`src/rtl/counter_sequencer_pkg.sv`:
```
// Shared state codes for the counter run-control sequencer and the board LED decode.
package counter_sequencer_pkg;

    localparam logic [1:0] ST_IDLE  = 2'b00;
    localparam logic [1:0] ST_RUN   = 2'b01;
    localparam logic [1:0] ST_PAUSE = 2'b10;
    localparam logic [1:0] ST_DONE  = 2'b11;

    typedef enum logic [1:0] {
        S_IDLE  = ST_IDLE,
        S_RUN   = ST_RUN,
        S_PAUSE = ST_PAUSE,
        S_DONE  = ST_DONE
    } seq_state_e;

endpackage

```
`src/rtl/tick_prescaler.sv`:
```
// Free-running 0..DIV-1 pace counter, enabled only while the sequencer runs.
// Parked at zero otherwise, so each entry into RUN waits a full DIV cycles.
module tick_prescaler #(
    parameter int DIV = 25000000
) (
    input  logic Clk,
    input  logic Clr,
    input  logic Run,
    output logic Tick
);

    localparam int            CW   = (DIV > 1) ? $clog2(DIV) : 1;
    localparam logic [CW-1:0] LAST = CW'(DIV - 1);

    logic [CW-1:0] cnt_q, cnt_d;

    always_comb begin
        cnt_d = cnt_q;
        if (!Run) begin
            cnt_d = '0;
        end else if (cnt_q == LAST) begin
            cnt_d = '0;
        end else begin
            cnt_d = cnt_q + CW'(1);
        end
    end

    always_ff @(posedge Clk or negedge Clr) begin
        if (!Clr) begin
            cnt_q <= '0;
        end else begin
            cnt_q <= cnt_d;
        end
    end

    assign Tick = Run && (cnt_q == LAST);

endmodule

```
`src/rtl/counter_sequencer.sv`:
```
// Start/stop/step run control for the board counter: paced Enable strobes,
// one-cycle counter clear, halt when the fed-back Count reaches Limit.
//   state | meaning
//   IDLE  | stopped, waiting for Start or Step
//   RUN   | strobing Enable once per prescaler tick
//   PAUSE | held; Step strobes once, Start resumes without clearing
//   DONE  | Count reached Limit; Start restarts from zero
module counter_sequencer
    import counter_sequencer_pkg::*;
#(
    parameter int WIDTH = 8,
    parameter int DIV   = 25000000
) (
    input  logic             Clk,
    input  logic             Clr,
    input  logic             Start,
    input  logic             Stop,
    input  logic             Step,
    input  logic [WIDTH-1:0] Limit,
    input  logic [WIDTH-1:0] Count,
    output logic             Enable,
    output logic             CntClr,
    output logic             Busy,
    output logic             Done,
    output logic [1:0]       State
);

    logic       start_prev_q, stop_prev_q, step_prev_q;
    logic       start_w, stop_w, step_w;
    logic       tick, at_limit;
    seq_state_e state_q, state_d;
    logic       enable_q, enable_d;
    logic       cntclr_q, cntclr_d;

    // Prev registers come out of reset high so a button held through reset is not an edge.
    always_ff @(posedge Clk or negedge Clr) begin
        if (!Clr) begin
            start_prev_q <= 1'b1;
            stop_prev_q  <= 1'b1;
            step_prev_q  <= 1'b1;
        end else begin
            start_prev_q <= Start;
            stop_prev_q  <= Stop;
            step_prev_q  <= Step;
        end
    end

    assign stop_w  = Stop & ~stop_prev_q;
    assign start_w = Start & ~start_prev_q & ~stop_w;
    assign step_w  = Step & ~step_prev_q & ~stop_w & ~(Start & ~start_prev_q);

    tick_prescaler #(.DIV(DIV)) u_prescaler (
        .Clk  (Clk),
        .Clr  (Clr),
        .Run  (state_q == S_RUN),
        .Tick (tick)
    );

    assign at_limit = (Count == Limit);

    always_comb begin
        state_d  = state_q;
        enable_d = 1'b0;
        cntclr_d = 1'b1;
        unique case (state_q)
            S_IDLE: begin
                if (start_w) begin
                    state_d  = S_RUN;
                    cntclr_d = 1'b0;
                end else if (step_w) begin
                    state_d  = S_PAUSE;
                    enable_d = 1'b1;
                end
            end
            S_RUN: begin
                if (stop_w) begin
                    state_d = S_PAUSE;
                end else if (tick) begin
                    if (at_limit) state_d = S_DONE;
                    else          enable_d = 1'b1;
                end
            end
            S_PAUSE: begin
                if (stop_w) begin
                    state_d = S_IDLE;
                end else if (start_w) begin
                    state_d = S_RUN;
                end else if (step_w) begin
                    if (at_limit) state_d = S_DONE;
                    else          enable_d = 1'b1;
                end
            end
            S_DONE: begin
                if (stop_w) begin
                    state_d = S_IDLE;
                end else if (start_w) begin
                    state_d  = S_RUN;
                    cntclr_d = 1'b0;
                end
            end
            default: state_d = S_IDLE;
        endcase
    end

    always_ff @(posedge Clk or negedge Clr) begin
        if (!Clr) begin
            state_q  <= S_IDLE;
            enable_q <= 1'b0;
            cntclr_q <= 1'b1;
        end else begin
            state_q  <= state_d;
            enable_q <= enable_d;
            cntclr_q <= cntclr_d;
        end
    end

    assign Enable = enable_q;
    assign CntClr = cntclr_q;
    assign Busy   = (state_q == S_RUN);
    assign Done   = (state_q == S_DONE);
    assign State  = state_q;

endmodule
```
`config.mk`:
```
export PLATFORM = ihp-sg13g2
export DESIGN_NAME = counter_sequencer
export DESIGN_NICKNAME = d
export VERILOG_FILES = /design/src/rtl/counter_sequencer_pkg.sv /design/src/rtl/tick_prescaler.sv /design/src/rtl/counter_sequencer.sv
export SDC_FILE = /design/constraint.sdc
export NUM_CORES = 1
export LEC_CHECK = 0
export BUFFER_PORTS_ARGS = -buffer_cell sg13g2_buf_1
export CORE_AREA = 18 18 104 107
export CTS_BUF_LIST = sg13g2_buf_4
export DETAILED_ROUTE_END_ITERATION = 12
export DIE_AREA = 0 0 122 125
export HOLD_SLACK_MARGIN = 0.03
export PLACE_DENSITY = 0.65
export SETUP_SLACK_MARGIN = 0.05
export SYNTH_ARGS = -nofsm -noshare
export SYNTH_HDL_FRONTEND = slang
export SYNTH_SLANG_ARGS = --single-unit
```
`constraint.sdc`:
```
create_clock -name Clk -period 2.1 [get_ports Clk]
set_clock_uncertainty 0.1 [all_clocks]
set_input_delay 0.42 -clock Clk [delete_from_list [all_inputs] [get_ports Clk]]
set_output_delay 0.42 -clock Clk [all_outputs]
set_load 0.02 [all_outputs]
```
`ihp-sg13g2_excerpts/config.mk`:
```
# Excerpt of ihp-sg13g2/config.mk
# The design's config.mk overrides what is set with ?=.
export DONT_USE_CELLS += \
sg13g2_lgcp_1 \
sg13g2_sighold \
sg13g2_slgcp_1 \
sg13g2_dfrbp_2
export MIN_ROUTING_LAYER    ?= Metal2
export MAX_ROUTING_LAYER    ?= Metal5
```
`ihp-sg13g2_excerpts/tech.lef`:
```
# Excerpt of ihp-sg13g2/lef/sg13g2_tech.lef
LAYER Metal1
  TYPE ROUTING ;
  DIRECTION HORIZONTAL ;
  PITCH 0.42 ;
  WIDTH 0.16 ;
END Metal1
LAYER Metal2
  TYPE ROUTING ;
  DIRECTION VERTICAL ;
  PITCH 0.48 ;
  WIDTH 0.20 ;
END Metal2
LAYER Metal3
  TYPE ROUTING ;
  DIRECTION HORIZONTAL ;
  PITCH 0.42 ;
  WIDTH 0.20 ;
END Metal3
LAYER Metal4
  TYPE ROUTING ;
  DIRECTION VERTICAL ;
  PITCH 0.48 ;
  WIDTH 0.20 ;
END Metal4
LAYER Metal5
  TYPE ROUTING ;
  DIRECTION HORIZONTAL ;
  PITCH 0.42 ;
  WIDTH 0.20 ;
END Metal5
# Excerpt of ihp-sg13g2/lef/sg13g2_stdcell.lef
SITE CoreSite
  CLASS CORE ;
  SIZE 0.48 BY 3.78 ;
END CoreSite
```
`ihp-sg13g2_excerpts/setRC.tcl`:
```
# Excerpt of ihp-sg13g2/setRC.tcl
# Resistance in kohm and capacitance in pF, per um of wire. Final timing uses extracted values instead.
set_layer_rc -layer Metal2 -resistance 2.53519E-03 -capacitance 1.69121E-04
set_layer_rc -layer Metal3 -resistance 1.54329E-03 -capacitance 1.82832E-04
set_layer_rc -layer Metal4 -resistance 6.31424E-04 -capacitance 1.66454E-04
set_layer_rc -layer Metal5 -resistance 6.84051E-04 -capacitance 8.57431E-05
set_wire_rc -signal -resistance 2.07259E-03 -capacitance 1.73072E-04
set_wire_rc -clock -resistance 2.48603E-03 -capacitance 1.44812E-04
```
`ihp-sg13g2_excerpts/cells.lib`:
```
/* An excerpt, not the whole library; the values are those that the flow read. It holds, for a
   selection of cell families, the type with the most instances after synthesis of run 1. It also
   covers part of the worst setup path after synthesis of run 1. Delay tables are given for some
   arcs of that path. Of an arc's conditions, only those that set its delay on the path are kept.
   Further tables are examples, with their first few index points only. Other cells, attributes and
   tables are omitted. */
/* ihp-sg13g2/lib/sg13g2_stdcell_typ_1p20V_25C.lib */
library (sg13g2_stdcell_typ_1p20V_25C) {
  delay_model : table_lookup;
  capacitive_load_unit (1,pf);
  leakage_power_unit : "1pW";
  time_unit : "1ns";
  voltage_unit : "1V";
  input_threshold_pct_fall : 50;
  input_threshold_pct_rise : 50;
  nom_temperature : 25;
  nom_voltage : 1.2;
  output_threshold_pct_fall : 50;
  output_threshold_pct_rise : 50;
  slew_lower_threshold_pct_fall : 20;
  slew_lower_threshold_pct_rise : 20;
  slew_upper_threshold_pct_fall : 80;
  slew_upper_threshold_pct_rise : 80;
  operating_conditions (sg13g2_stdcell_typ_1p20V_25C) {
    process : 1;
    temperature : 25;
    voltage : 1.2;
  }
  power_lut_template (POWER_7x7ds1) {
    variable_1 : input_transition_time;
    variable_2 : total_output_net_capacitance;
  }
  lu_table_template (TIMING_DELAY_7x7ds1) {
    variable_1 : input_net_transition;
    variable_2 : total_output_net_capacitance;
  }
  power_lut_template (passive_POWER_7x1ds1) {
    variable_1 : input_transition_time;
  }
  cell (sg13g2_and2_1) {
    area : 9.072;
    cell_leakage_power : 137.61;
    pin (X) {
      direction : "output";
      function : "(A*B)";
    }
    pin (A) {
      direction : "input";
      capacitance : 0.00254256;
    }
    pin (B) {
      direction : "input";
      capacitance : 0.00253612;
    }
  }
  cell (sg13g2_dfrbpq_1) {
    area : 48.9888;
    cell_leakage_power : 510.516;
    pin (Q) {
      direction : "output";
      function : "IQ";
    }
    pin (CLK) {
      direction : "input";
      capacitance : 0.00276968;
      internal_power () {
        rise_power (passive_POWER_7x1ds1) {
          index_1 ("0.0186, 0.0966");
          values ( \
            "0.0110468, 0.0106605" \
          );
        }
      }
    }
    pin (D) {
      direction : "input";
      capacitance : 0.00141962;
    }
    pin (RESET_B) {
      direction : "input";
      capacitance : 0.00508666;
    }
    ff (IQ,IQN) {
      clear : "RESET_B'";
      clocked_on : "CLK";
      next_state : "D";
    }
  }
  cell (sg13g2_nand3_1) {
    area : 9.072;
    pin (Y) {
      direction : "output";
      function : "!(A*B*C)";
      timing () {
        related_pin : "C";
        timing_sense : negative_unate;
        timing_type : combinational;
        cell_fall (TIMING_DELAY_7x7ds1) {
          index_1 ("0.0186, 0.0966, 0.174, 0.3294, 0.6408, 1.263, 2.5074");
          index_2 ("0.001, 0.0234, 0.039, 0.0648, 0.108, 0.18, 0.3");
          values ( \
            "0.0571511, 0.192513, 0.285443, 0.439264, 0.696317, 1.12471, 1.839", \
            "0.0828929, 0.223763, 0.317191, 0.471129, 0.728545, 1.15743, 1.87152", \
            "0.099889, 0.250183, 0.344842, 0.499122, 0.756678, 1.18554, 1.8998", \
            "0.123249, 0.295429, 0.395541, 0.55316, 0.811579, 1.24064, 1.95658", \
            "0.153729, 0.37037, 0.482429, 0.65214, 0.919915, 1.35218, 2.06685", \
            "0.191117, 0.4857, 0.621321, 0.817591, 1.11162, 1.56554, 2.29138", \
            "0.248953, 0.650458, 0.832689, 1.07665, 1.42319, 1.93123, 2.70611" \
          );
        }
      }
    }
    pin (A) {
      direction : "input";
      capacitance : 0.00287977;
    }
    pin (B) {
      direction : "input";
      capacitance : 0.00300949;
    }
    pin (C) {
      direction : "input";
      capacitance : 0.00297917;
    }
  }
  cell (sg13g2_nor2_1) {
    area : 7.2576;
    cell_leakage_power : 82.9235;
    pin (Y) {
      direction : "output";
      function : "!(A+B)";
    }
    pin (A) {
      direction : "input";
      capacitance : 0.00304068;
    }
    pin (B) {
      direction : "input";
      capacitance : 0.00291906;
    }
  }
  cell (sg13g2_nor4_1) {
    area : 10.8864;
    pin (Y) {
      direction : "output";
      function : "!(A+B+C+D)";
      timing () {
        related_pin : "A";
        timing_sense : negative_unate;
        timing_type : combinational;
        cell_rise (TIMING_DELAY_7x7ds1) {
          index_1 ("0.0186, 0.0966, 0.174, 0.3294, 0.6408, 1.263, 2.5074");
          index_2 ("0.001, 0.0234, 0.039, 0.0648, 0.108, 0.18, 0.3");
          values ( \
            "0.11587, 0.382602, 0.56597, 0.868755, 1.37557, 2.22015, 3.62772", \
            "0.141161, 0.408673, 0.592505, 0.895954, 1.40331, 2.24826, 3.6561", \
            "0.158012, 0.427982, 0.612178, 0.915749, 1.42368, 2.26837, 3.67606", \
            "0.18102, 0.462158, 0.646941, 0.950795, 1.46273, 2.30383, 3.71338", \
            "0.208862, 0.519243, 0.710474, 1.01744, 1.52613, 2.37165, 3.78028", \
            "0.236476, 0.607658, 0.814623, 1.13724, 1.65633, 2.50466, 3.91235", \
            "0.267911, 0.735866, 0.97832, 1.33281, 1.88841, 2.76148, 4.1777" \
          );
        }
      }
    }
    pin (A) {
      direction : "input";
      capacitance : 0.00298675;
    }
    pin (B) {
      direction : "input";
      capacitance : 0.003003;
    }
    pin (C) {
      direction : "input";
      capacitance : 0.00297233;
    }
    pin (D) {
      direction : "input";
      capacitance : 0.00283259;
    }
  }
  cell (sg13g2_o21ai_1) {
    area : 9.072;
    cell_leakage_power : 126.64;
    pin (Y) {
      direction : "output";
      function : "!((A1+A2)*B1)";
    }
    pin (A1) {
      direction : "input";
      capacitance : 0.00337155;
    }
    pin (A2) {
      direction : "input";
      capacitance : 0.0033406;
    }
    pin (B1) {
      direction : "input";
      capacitance : 0.00320963;
    }
  }
  cell (sg13g2_xor2_1) {
    area : 14.5152;
    cell_leakage_power : 184.817;
    pin (X) {
      direction : "output";
      function : "(A^B)";
      timing () {
        related_pin : "A";
        timing_sense : positive_unate;
        timing_type : combinational;
        when : "!B";
        cell_fall (TIMING_DELAY_7x7ds1) {
          index_1 ("0.0186, 0.0966, 0.174, 0.3294, 0.6408, 1.263, 2.5074");
          index_2 ("0.001, 0.0234, 0.039, 0.0648, 0.108, 0.18, 0.3");
          values ( \
            "0.0876569, 0.14919, 0.184604, 0.242274, 0.338195, 0.498148, 0.764441", \
            "0.116582, 0.179129, 0.214719, 0.272396, 0.368409, 0.528318, 0.794548", \
            "0.136023, 0.200303, 0.236138, 0.293985, 0.390034, 0.549977, 0.81617", \
            "0.163493, 0.231387, 0.267732, 0.325972, 0.422253, 0.582286, 0.848592", \
            "0.200369, 0.275194, 0.312101, 0.370525, 0.467085, 0.627113, 0.893646", \
            "0.24492, 0.331652, 0.371307, 0.431074, 0.527331, 0.686868, 0.953072", \
            "0.297372, 0.403567, 0.447461, 0.510673, 0.610219, 0.771022, 1.03849" \
          );
        }
      }
      internal_power () {
        related_pin : "B";
        rise_power (POWER_7x7ds1) {
          index_1 ("0.0186, 0.0966, 0.174");
          index_2 ("0.001, 0.0234");
          values ( \
            "0.00742155, 0.00698425", \
            "0.00669373, 0.00663575", \
            "0.00653117, 0.00655329" \
          );
        }
      }
    }
    pin (A) {
      direction : "input";
      capacitance : 0.00574527;
    }
    pin (B) {
      direction : "input";
      capacitance : 0.00513561;
    }
  }
}
```
After elaboration in Yosys (flattened, before gate mapping)
Index checks and enable logic that the tools add are counted.
Widths: inputs -> output; s select.
Storage, ports and cells
  bits of input ports: 21
  output and inout port bits: 6
  word-level logic and storage cells: 56
  bits in registers: 32
Cells by class
  bitwise logic cells: 11
  mux-type cells: 25
  reduce and logical (&&, ||, !) cells: 3
  add/sub/neg operators: 1
  equality and inequality tests: 9
Operator list (count)
  $mux 25: 2
  $add 25x1->25 const B: 1
  $eq 25x25->1 const B: 1
  $mux 2: 10
  $mux 1: 10
  $eq 8x8->1: 1
  $pmux 2 s4: 1
  $and 1x1->1: 6
  $ne 3x3->1 const B: 2
  $not 1->1: 5
  $eq 2x2->1 const B: 2
  $ne 4x4->1 const B: 1
  $reduce_and 4->1: 1
  $ne 3x1->1 const B: 1
  $pmux 1 s3: 1
  $eq 2x1->1 const B: 1
  $logic_not 2->1: 1
  $pmux 1 s2: 1
  $logic_and 1x1->1: 1

Longest topological paths before layout
Gate-level depths: netlist of run 1.
  depth after elaboration: 9
  mapped depth: 6

By module
Synthesis of run 1 repeated with hierarchy kept, for this count alone.
Second synthesis, totals
  cell total of the unflattened synthesis: 187
  area total of the unflattened synthesis: 3302.2 µm²
By module, submodules not included
  tick_prescaler: area an instance 2580.1 µm², seq. area each 1224.7 µm², instances 1, cells each 145
  counter_sequencer: area an instance 722.1 µm², seq. area each 342.9 µm², instances 1, cells each 42

Least setup slack after synthesis of run 1
OpenSTA, ideal clock, no wires.
  kind: in2reg
  from: in Count[6]
  to: reg state_q[1] (netlist: State[1])
  setup time: 0.138 ns
  cell stages on the path: 4
  setup slack: 0.904 ns
  data required time: 1.862 ns
  path buffers: 0
  arrival time: 0.957 ns
  path through: xor2_1 > nor4_1 > nand3_1 > a221oi_1
Between the ends
  cells in the longest elaborated chain, start to end: 6
  elaborated cells between the ends (all ways): 8
  those cells by class: eq/ne (1); mux (7)
RTL lines
  start: declaration: RTL line counter_sequencer.sv:20  | input logic [WIDTH-1:0] Count,
  $eq 8x8->1 (*): RTL line counter_sequencer.sv:59  | assign at_limit = (Count == Limit);
  $mux 2 (*)
  $mux 2 (3 in series)
  $pmux 2 s4 (*)
  end signal: assignment: RTL line counter_sequencer.sv:111  | state_q <= state_d;
  end: declaration: RTL line counter_sequencer.sv:31  | seq_state_e state_q, state_d;
Mark *: on every way between the ends. The rest lies on a longest branch, timed or not. The select of a mux whose other input is x is not followed.
A chain may end at the register's enable or synchronous reset.

Worst setup path after layout of run 1
  from: reg u_prescaler.cnt_q[0]
  to: reg u_prescaler.cnt_q[20]
Between the ends
  cells in the longest elaborated chain, start to end: 3
  elaborated cells between the ends (all ways): 4
  those cells by class: add/sub (1); eq/ne (1); mux (2)
RTL lines
  start: declaration: RTL line tick_prescaler.sv:15  | logic [CW-1:0] cnt_q, cnt_d;
  start signal: assignment: RTL line tick_prescaler.sv:32  | cnt_q <= cnt_d;
  $add 25x1->25 or $eq 25x25->1 (tied branches): RTL line tick_prescaler.sv:24, tick_prescaler.sv:21
  $mux 25 (*): RTL line tick_prescaler.sv:21  | end else if (cnt_q == LAST) begin
  $mux 25 (*): RTL line tick_prescaler.sv:19  | if (!Run) begin
  net u_prescaler.cnt_d[20]: RTL line tick_prescaler.sv:15
Mark *: on every way through the listed nets, which the timed path passes. The rest lies on a longest branch.

Use of the excerpt's cells after synthesis of run 1
Instances and area
  dfrbpq_1: count 32, total area 1567.6 µm²
  xor2_1: count 17, total area 246.8 µm²
  nor2_1: count 13, total area 94.3 µm²
  and2_1: count 12, total area 108.9 µm²
  o21ai_1: count 12, total area 108.9 µm²
  nand3_1: count 7, total area 63.5 µm²
  nor4_1: count 5, total area 54.4 µm²
  types not in the excerpt (19): count 91, total area 987.0 µm²
  all cells: count 189, total area 3231.4 µm²

Cell delays on the worst setup path before layout of run 1
OpenSTA, ideal clock, no wires.
Launch
  kind: in2reg
  arrival at the input port: 0.4200 ns
Arcs
  xor2_1: arc A to X, transitions fall to fall, input transition 0.0000 ns, fanout 1, output load 0.0030 pF, arc delay 0.0863 ns
  nor4_1: arc A to Y, transitions fall to rise, input transition 0.0369 ns, fanout 3, output load 0.0088 pF, arc delay 0.2149 ns
  nand3_1: arc C to Y, transitions rise to fall, input transition 0.2078 ns, fanout 1, output load 0.0029 pF, arc delay 0.1184 ns
  a221oi_1: arc B1 to Y, transitions fall to rise, input transition 0.0731 ns, fanout 1, output load 0.0014 pF, arc delay 0.1178 ns
At the end point
  arrival time: 0.9573 ns
  data required time: 1.8618 ns
  setup slack: 0.9045 ns

==> results of run 1 <==
[stage by stage]
stage	area, µm²	setup slack [ns]	util
after floorplan	3230	0.904	-
final	3530	0.514	0.475
after CTS	3530	0.506	0.475
after global routing	3530	0.373	0.475
after detailed placement	3400	0.519	0.457
after global placement	3400	0.585	0.457
[cell families after synthesis]
| group | count (synthesis) | synth area share |
|---|---|---|
| simple gates | 86 | 0.267 |
| flops | 32 | 0.485 |
| buf+inv | 21 | 0.0561 |
| compound gates | 30 | 0.102 |
| xor+xnor | 20 | 0.0898 |
[report_power, final]
group	switching (mW)	internal [mW]
combinational	0.0564	0.0321
clock	0.138	0.156
sequential	0.0115	0.844
total	0.206	1.03
[placed cells by master (no fill, tap or decap), types with 3 or more instances in the layout]
cell	n
a21oi_1	6
a221oi_1	10
and2_1	12
and4_1	7
buf_1	40
buf_4	9
dfrbpq_1	32
inv_1	9
nand2_1	10
nand3_1	7
nand3b_1	5
nand4_1	10
nor2_1	13
nor3_1	4
nor4_1	5
o21ai_1	12
or3_1	8
xnor2_1	3
xor2_1	17
[worst paths after layout]
kind,endpoint,slack (ns)
setup / recovery,u_prescaler.cnt_q[20],0.51
hold / removal,u_prescaler.cnt_q[0],0.21
setup reg to reg,u_prescaler.cnt_q[20],0.51
hold reg to reg,u_prescaler.cnt_q[0],0.21
max in group asynchronous,u_prescaler.cnt_q[18],1.06
min in group asynchronous,u_prescaler.cnt_q[8],0.39
[worst max-delay path, cell delays in order, from the launching register on]
cell and delay [ns]:
dfrbpq_1 0.22, and4_1 0.27, nand4_1 0.32, buf_1 0.21
or3_1 0.17, a221oi_1 0.15
[layer usage]
layer   vias to the layer above  part of all wire  GRT usage
Metal1                      782                 -          -
Metal2                      630              0.50      0.118
Metal3                       20              0.49     0.0916
Metal4                        2             0.016          0
Metal5                        -            0.0013          0
[area by class of cell]
class,instances,area (µm²)
clock buffer,9,131
fill,453,3900
inverter,9,49.0
multi-input combinational,136,1480
sequential,32,1570
timing repair buffer,41,299
[sequential cells by signal, indices dropped and copies added, names as in the netlist]
register           count
Enable                 1
start_prev_q           1
stop_prev_q            1
State                  2
step_prev_q            1
CntClr                 1
u_prescaler.cnt_q     25
==> key figures, run 1 <==
Die
  • Starting density of the core: 0.435
  • Row count: 23
  • Core Region: 7430 µm²
  • Boundary pin count: 27
  • N_taps: 0
  • Die Width: 122 µm
  • Die area: 15,300 µm²
  • Chip height: 125 µm

Worst setup path
  • Worst setup startpoint: u_prescaler.cnt_q[0]
  • Worst-path fanout max: 8
  • Nature of the critical path endpoint: register
  • Arr. time, crit path: 1.56 ns
  • Worst Setup Path Type: register to register
  • CP startpoint kind: register
  • Critical Path RT: 2.07 ns
  • R2R cell count: 5
  • Reg-to-Reg Start: u_prescaler.cnt_q[0]

Outcome
  • Outcome: completed

Clock tree
  • CTS resizes: 0
  • Clock root cell: buf_4
  • Clock-pin slew on the worst setup and hold paths: 0.04 ns
  • H-tree Lvls: 3
  • Clk Latency, worst-skew pair: 0.22 ns
  • CTS Sinks: 32
  • Setup Fix Bufs, Post-CTS: 0
  • CTS tree: built
  • CTS Hold Bufs: 0
  • CTS Buf Count: 9
  • Clk buf depth: 2

Flow run
  • Max_cap viols: 0

Synthesis
  • Register bit total from synthesis: 32
  • Top-area cell type share of the netlist area: 0.485
  • Most used DFF post-synth: dfrbpq_1
  • Synth top cells by count: dfrbpq_1 (32), xor2_1 (17), nor2_1 (13)
  • Avg Cell Area, Syn: 17.1 µm²
  • Mapped cell area: 3230 µm²
  • Post-synthesis cell type count: 26
  • Synth area leader: dfrbpq_1
  • Sequential-to-total area share from yosys stat: 0.485
  • Synth Net Count: 210
  • Area contributors post-synth: dfrbpq_1 (49%), xor2_1 (7.6%), a221oi_1 (4.5%), nand4_1 (3.4%), and2_1 (3.4%)
  • Mapped Cells: 189
  • Synth warn: 1
  • Count leader, synth: dfrbpq_1

Cells and area
  • Final non-filler cell total: 227
  • Ant diodes: 0
  • Area Overhead vs Synth: 9.21%
  • Final nets: 250
  • Share of layout cells above drive strength 1: 0.0485

STA
  • Worst-Margin Slew: 0.343 ns
  • Max-fanout violation count: 0
  • RSZ-0062 raised after global routing: false
  • Final setup viols: 0
  • Fmax: 630 MHz
  • Hold Vio Cnt, Final: 0
  • Period utilization: 0.755
  • Minimum clock period: 1.59 ns
  • Final slew viol count: 0
  • Relative slew margins: 0.863
  • Worst hold slack: 0.210 ns
  • TNS Setup: 0 ns

Worst hold path
  • Worst min path class: register to register
  • Hold path cells: 1
  • Min-Delay Startpoint: u_prescaler.cnt_q[0]

Route
  • Metal2 Wirelength: 2630 µm
  • Final WL: 5290 µm
  • Routed Antenna Nets: 0
  • TritonRoute pass-1 iters: 4
  • # DRC: 0
  • Via count: 1,434
  • WL Metal4: 85 µm
  • Iteration-0 DRC Markers: 78
  • Drt wl/cell: 23.3 µm
  • Via/cell ratio: 6.32
  • Metal3 routed WL: 2570 µm

Placement
  • Placed Instances: 218
  • Dpl hpwl: 4000 µm
  • GPL Wtd Cong: 0.579
  • Port bufs: 26

Global route
  • Vias in the first global route: 1,526
  • Initial antenna violation count: 0
  • First-pass GRT wire length: 8700 µm
  • GRT overflow: 0
  • Largest net degree at the start of global routing: 9
  • GRT Util Overall: 0.0518

Pwr
  • Total power: 1.24 mW
  • Leak Pwr: 252 nW
  • Worst VDD drop: 3410 µV
  • Pwr/cell area: 351 nW/µm²
Note: power is estimated with default switching activity, not from simulation.
==> run 2, diff against run 1 <==
--- a/config.mk
+++ b/config.mk
@@ -11,7 +11,7 @@
 export DETAILED_ROUTE_END_ITERATION = 12
 export DIE_AREA = 0 0 122 125
 export HOLD_SLACK_MARGIN = 0.03
-export PLACE_DENSITY = 0.65
+export PLACE_DENSITY = 0.68
 export SETUP_SLACK_MARGIN = 0.05
 export SYNTH_ARGS = -nofsm -noshare
 export SYNTH_HDL_FRONTEND = slang
==> constraint.sdc (replaced) <==
create_clock -name Clk -period 1.4 [get_ports Clk]
set_clock_uncertainty 0.1 [all_clocks]
set_input_delay 0.28 -clock Clk [delete_from_list [all_inputs] [get_ports Clk]]
set_output_delay 0.28 -clock Clk [all_outputs]
set_load 0.02 [all_outputs]
==> key figures, run 2 (synthesis gave the netlist of run 1 again) <==
STA
  • Minimum clock period: 1.25 ns (-0.337 ns)
  • RSZ-0062 raised after global routing: false
  • Worst-Margin Slew: 0.258 ns (-0.0846 ns)
  • Worst hold slack: 0.0800 ns (-0.130 ns)
  • Period utilization: 0.892 (+0.137)
  • Fmax: 801 MHz (+27%)
  • Setup slack after layout: 0.151 ns (-0.363 ns)
  • Max-fanout violation count: 0 (unchanged)
  • Hold Vio Cnt, Final: 0 (unchanged)
  • TNS Setup: 0 ns (unchanged)
  • Relative slew margins: 0.897 (+0.0337)
  • Final slew viol count: 0 (unchanged)
  • Final setup viols: 0 (unchanged)

Worst setup path
  • Reg-to-Reg Start: u_prescaler.cnt_q[1]
  • Critical Path RT: 1.37 ns (-0.70 ns)
  • Slowest CP cell: and4_2
  • Nature of the critical path endpoint: register
  • Slowest stage delay, CP: 0.23 ns (-0.09 ns)
  • Worst setup startpoint: u_prescaler.cnt_q[1]
  • Worst-path fanout max: 6 (-2)
  • Worst Setup Path Type: register to register
  • CP Cell Sequence: and4_1 > buf_2 > and4_2 > nand3b_1 > a221oi_1
  • CP startpoint kind: register
  • Arr. time, crit path: 1.22 ns (-0.34 ns)

Route
  • Metal3 routed WL: 2350 µm (-8.6%)
  • Via count: 1,494 (+4.2%)
  • WL Metal4: 183 µm (+120%)
  • Final WL: 5540 µm (+4.7%)
  • Iteration-0 DRC Markers: 95 (+22%)
  • # DRC: 0 (unchanged)
  • Via/cell ratio: 6.25 (-1.0%)
  • Drt wl/cell: 23.2 µm (-0.53%)
  • Routed Antenna Nets: 0 (unchanged)
  • TritonRoute pass-1 iters: 4 (unchanged)
  • Metal2 Wirelength: 3010 µm (+14%)

Cells and area
  • Final nets: 262 (+4.8%)
  • Post-route cell area: 3650 µm² (+3.4%)
  • Final non-filler cell total: 239 (+5.3%)
  • Share of layout cells above drive strength 1: 0.0921 (+0.0436)
  • Final core occ: 0.491 (+0.0164)
  • Most common cell after layout, fill and taps aside: buf_1
  • Top reg by flops: u_prescaler.cnt_q
  • Most frequent cells in the layout: buf_1 (44), dfrbpq_1 (31), xor2_1 (17)
  • Ant diodes: 0 (unchanged)
  • Max reg flops: 25 (unchanged)
  • Area Overhead vs Synth: 13.0%

Pwr
  • Worst VDD drop: 3220 µV (-5.5%)
  • Pwr/cell area: 510 nW/µm² (+45%)
  • Total power: 1.86 mW (+50%)
  • Leak Pwr: 248 nW (-1.7%)

Placement
  • Setup WS pre-CTS: 0.0999 ns (-0.420 ns)
  • Dpl hpwl: 4210 µm (+5.0%)
  • Placed Instances: 228 (+4.6%)
  • GPL Wtd Cong: 0.550 (-5.0%)
  • Port bufs: 26 (unchanged)
  • DP Area: 3490 µm² (+2.7%)

Clock tree
  • CTS Buf Count: 9 (unchanged)
  • Clk buf depth: 2 (unchanged)
  • Clk Latency, worst-skew pair: 0.22 ns (about the same)
  • CTS tree: built
  • Clock root cell: buf_4
  • Clock-pin slew on the worst setup and hold paths: 0.04 ns (about the same)
  • CTS Hold Bufs: 0 (unchanged)
  • H-tree Lvls: 3 (unchanged)
  • CTS Sinks: 32 (unchanged)

Die
  • Starting density of the core: 0.435 (unchanged)
  • N_taps: 0 (unchanged)
  • Boundary pin count: 27 (unchanged)
  • Row count: 23 (unchanged)
  • Die area: 15,300 µm² (unchanged)
  • Core Region: 7430 µm² (unchanged)
  • Die Width: 122 µm (unchanged)
  • Chip height: 125 µm (unchanged)

Global route
  • GRT Util Overall: 0.0553 (+0.00356)
  • Largest net degree at the start of global routing: 9 (unchanged)
  • GRT overflow: 0 (unchanged)
  • Initial antenna violation count: 0 (unchanged)
  • First-pass GRT wire length: 9340 µm (+7.4%)
  • Vias in the first global route: 1,563 (+2.4%)

Outcome
  • Outcome: completed

Flow run
  • Max_cap viols: 0 (unchanged)

Worst hold path
  • Min-Delay Startpoint: Stop
  • Worst min path class: input port to register
run 2: cell type report:
cell class	instances	area, µm²
clock buffers	9	131
fillers	448	3780
inverters	9	49.0
multi-input cells	136	1490
flip-flops and latches	32	1570
repair buffers	53	412
run 2: repair_timing:
| item | in CTS | in global routing |
|---|---|---|
| setup buffers | 0 | 2 |
| endpoints found under the setup margin | 0 | 13 |
| gates resized for setup | 0 | 5 |
run 2: worst max-delay path: cells and delay by family (launching register included):
family | cells | cell delay, ns
AND/OR/NAND/NOR | 3 | 0.52
flip-flops | 1 | 0.21
AO/OA/AOI/OAI | 1 | 0.16
buffers and inverters | 1 | 0.12
run 2: power breakdown:
part / total, mW / switching [mW] / internal (mW)
sequential: 1.29 / 0.0178 / 1.27
combinational: 0.136 / 0.0857 / 0.0507
clock: 0.440 / 0.205 / 0.234
run 2: worst paths after layout:
kind / to / slack [ns] / depth (start not counted)
hold reg to reg: u_prescaler.cnt_q[0] / 0.18 / 1
max in group asynchronous: u_prescaler.cnt_q[17] / 0.66 / 2
setup reg to reg: u_prescaler.cnt_q[14] / 0.15 / 5
min in group asynchronous: u_prescaler.cnt_q[0] / 0.28 / 1
setup / recovery: u_prescaler.cnt_q[14] / 0.15 / 5
hold / removal: stop_prev_q / 0.08 / 2
run 2: metal layers:
layer | global-route usage | part of all wire | up-vias
Metal5 | 0 | 0 | -
Metal4 | 0 | 0.033 | 0
Metal3 | 0.0846 | 0.42 | 24
Metal2 | 0.142 | 0.54 | 665
Metal1 | - | - | 805
==> run 3, diff against run 2 <==
--- a/config.mk
+++ b/config.mk
@@ -6,10 +6,10 @@
 export NUM_CORES = 1
 export LEC_CHECK = 0
 export BUFFER_PORTS_ARGS = -buffer_cell sg13g2_buf_1
-export CORE_AREA = 18 18 104 107
+export CORE_AREA = 24 24 110 113
 export CTS_BUF_LIST = sg13g2_buf_4
 export DETAILED_ROUTE_END_ITERATION = 12
-export DIE_AREA = 0 0 122 125
+export DIE_AREA = 0 0 134 137
 export HOLD_SLACK_MARGIN = 0.03
 export PLACE_DENSITY = 0.68
 export SETUP_SLACK_MARGIN = 0.05
==> constraint.sdc (replaced) <==
create_clock -name Clk -period 1.4 [get_ports Clk]
set_clock_uncertainty 0.1 [all_clocks]
set_input_delay 0.07 -clock Clk [delete_from_list [all_inputs] [get_ports Clk]]
set_output_delay 0.07 -clock Clk [all_outputs]
set_load 0.02 [all_outputs]
==> key figures, run 3 (synthesis gave the netlist of run 1 again) <==
Outcome
  • Outcome: completed

Cells and area
  • Top reg by flops: u_prescaler.cnt_q
  • Post-route cell area: 3650 µm² (unchanged)
  • Most common cell after layout, fill and taps aside: buf_1
  • Final nets: 260 (-0.76%)
  • Area Overhead vs Synth: 13.0% (unchanged)
  • Share of layout cells above drive strength 1: 0.0844 (-0.00766)
  • Most frequent cells in the layout: buf_1 (41), dfrbpq_1 (31), xor2_1 (17)
  • Ant diodes: 0 (unchanged)
  • Final core occ: 0.511 (+0.0195)
  • Max reg flops: 25 (unchanged)

Route
  • Iteration-0 DRC Markers: 100 (+5.3%)
  • # DRC: 0 (unchanged)
  • Routed Antenna Nets: 0 (unchanged)
  • Via/cell ratio: 6.30 (+0.71%)
  • TritonRoute pass-1 iters: 4 (unchanged)
  • Via count: 1,492 (-0.13%)
  • Drt wl/cell: 23.4 µm (+0.84%)
  • Final WL: 5540 µm (unchanged)

Worst setup path
  • Worst path bufs/invs: 1 (unchanged)
  • Reg-to-Reg Start: u_prescaler.cnt_q[15]
  • Worst R2R Setup Slack: 0.13 ns (-0.02 ns)
  • Largest delay share family, worst path: simple AND/OR/NAND/NOR gates
  • Nature of the critical path endpoint: register
  • CP Cell Sequence: and4_2 > buf_2 > nand4_1 > or3_1 > a221oi_1
  • Worst setup startpoint: u_prescaler.cnt_q[15]
  • Slowest CP cell: dfrbpq_1
  • Worst-path fanout max: 8 (+2)
  • Arr. time, crit path: 1.24 ns (+0.02 ns)
  • Critical Path RT: 1.38 ns (about the same)
  • Worst Setup Path Type: register to register
  • Slowest stage delay, CP: 0.22 ns (about the same)
  • R2R cell count: 5 (unchanged)
  • FF-to-FF End: u_prescaler.cnt_q[21]
  • CP startpoint kind: register

Die
  • Starting density of the core: 0.452 (+0.0172)
  • Core Region: 7150 µm² (-3.8%)
  • Die Width: 134 µm (+9.8%)
  • Chip height: 137 µm (+9.6%)
  • Die area: 18,400 µm² (+20%)
  • Boundary pin count: 27 (unchanged)
  • N_taps: 0 (unchanged)
  • Row count: 22 (-4.3%)

Clock tree
  • Clk buf depth: 2 (unchanged)
  • Clock-pin slew on the worst setup and hold paths: 0.04 ns (about the same)
  • CTS tree: built
  • H-tree Lvls: 3 (unchanged)
  • CTS Sinks: 32 (unchanged)
  • CTS Buf Count: 9 (unchanged)
  • Setup Fix Bufs, Post-CTS: 0 (unchanged)
  • Clk Latency, worst-skew pair: 0.22 ns (about the same)
  • Clock root cell: buf_4

STA
  • RSZ-0062 raised after global routing: true
  • Max-fanout violation count: 0 (unchanged)
  • Minimum clock period: 1.27 ns (+0.0185 ns)
  • Fmax: 789 MHz (-1.5%)
  • Period utilization: 0.905 (+0.0132)
  • Final slew viol count: 0 (unchanged)
  • Hold Vio Cnt, Final: 0 (unchanged)
  • Final setup viols: 0 (unchanged)
  • Relative slew margins: 0.896 (-0.00101)
  • Worst-Margin Slew: 0.260 ns (+0.00254 ns)
  • TNS Setup: 0 ns (unchanged)

Placement
  • DP Area: 3460 µm² (-0.88%)
  • Dpl hpwl: 4270 µm (+1.5%)
  • GPL Wtd Cong: 0.577 (+4.9%)
  • Port bufs: 26 (unchanged)

Pwr
  • Switch Pwr: 0.303 mW (-1.9%)
  • Worst VDD drop: 6760 µV (+110%)
  • Internal power: 1.55 mW (+0.16%)
  • Seq pwr share: 0.693 (+0.003)
  • Clock network power share: 0.233 (-0.003)
  • Total power: 1.86 mW (-0.18%)
  • Sw Share: 0.163 (-0.00278)
  • Logic pwr share: 0.075 (+0.002)
  • Pwr/cell area: 509 nW/µm² (-0.18%)
  • Leak Pwr: 235 nW (-5.1%)

Worst hold path
  • Worst min path class: input port to async pin

Global route
  • GRT Util Overall: 0.0434 (-0.0120)
  • Largest net degree at the start of global routing: 9 (unchanged)
  • GRT overflow: 0 (unchanged)
  • First-pass GRT wire length: 9050 µm (-3.1%)
  • Vias in the first global route: 1,542 (-1.3%)
  • Initial antenna violation count: 0 (unchanged)

Flow run
  • Max_cap viols: 0 (unchanged)
## run 3: changes by cell type in the layout (fill, tap and decap cells not counted)
cell | previous run | this run
buf_2 | 7 | 6
dlygate4sd3_1 | 0 | 3
nand2b_1 | 1 | 2
buf_1 | 44 | 41
and4_1 | 6 | 5
buf_4 | 11 | 10
and4_2 | 2 | 3
nand2b_2 | 1 | 0
## run 3: metrics by stage
step           hold slack [ns]  setup WS, ns  std cells
6_report                0.0737         0.133        237
3_5_place_dp            0.0990        0.0984        225
2_1_floorplan           0.0208         0.210        189
5_1_grt                 0.0874        0.0405        237
3_3_place_gp            0.0950        0.0962        225
4_1_cts                 0.0773        0.0796        237
## run 3: layer usage
layer   wire length [µm]  vias to the layer above  track usage
Metal1                 -                      804            -
Metal2              2790                      671       0.0961
Metal3              2660                       17       0.0787
Metal4                94                        0            0
Metal5                 0                        -            0
## run 3: worst max-delay path by stage
stage,end,slack [ns],cells past startpoint
after global placement,u_prescaler.cnt_q[19],0.1,5
after CTS,u_prescaler.cnt_q[21],0.08,5
after floorplan,Enable,0.21,6
after global routing,u_prescaler.cnt_q[21],0.04,5
after detailed placement,u_prescaler.cnt_q[21],0.1,5
final,u_prescaler.cnt_q[21],0.13,5
## run 3: cell type report
type | instances | area, µm²
multi-input cells | 136 | 1490
clock buffers | 9 | 131
fillers | 406 | 3490
flip-flops and latches | 32 | 1570
repair buffers | 51 | 415
inverters | 9 | 49.0
## run 3: power by group through the flow
stage / combinational [mW] / sequential, mW / clock, mW
finish: 0.139 / 1.29 / 0.432
global route: 0.155 / 1.29 / 0.478
CTS: 0.140 / 1.28 / 0.443
detailed placement: 0.134 / 1.30 / 0
global placement: 0.133 / 1.30 / 0
floorplan: 0.0717 / 1.30 / 0
## run 3: worst reg2reg max path, delay by kind of cell, from the launching register on
kind / cells / stage delay [ns]
AO/OA/AOI/OAI: 1 / 0.13
buffers and inverters: 1 / 0.13
flip-flops: 1 / 0.22
AND/OR/NAND/NOR: 3 / 0.55
## run 3: what timing repair did
item,in CTS,in global routing
hold buffers,3,0
endpoints found under the setup margin,0,10
hold endpoints to repair,5,0
resized for setup,0,6
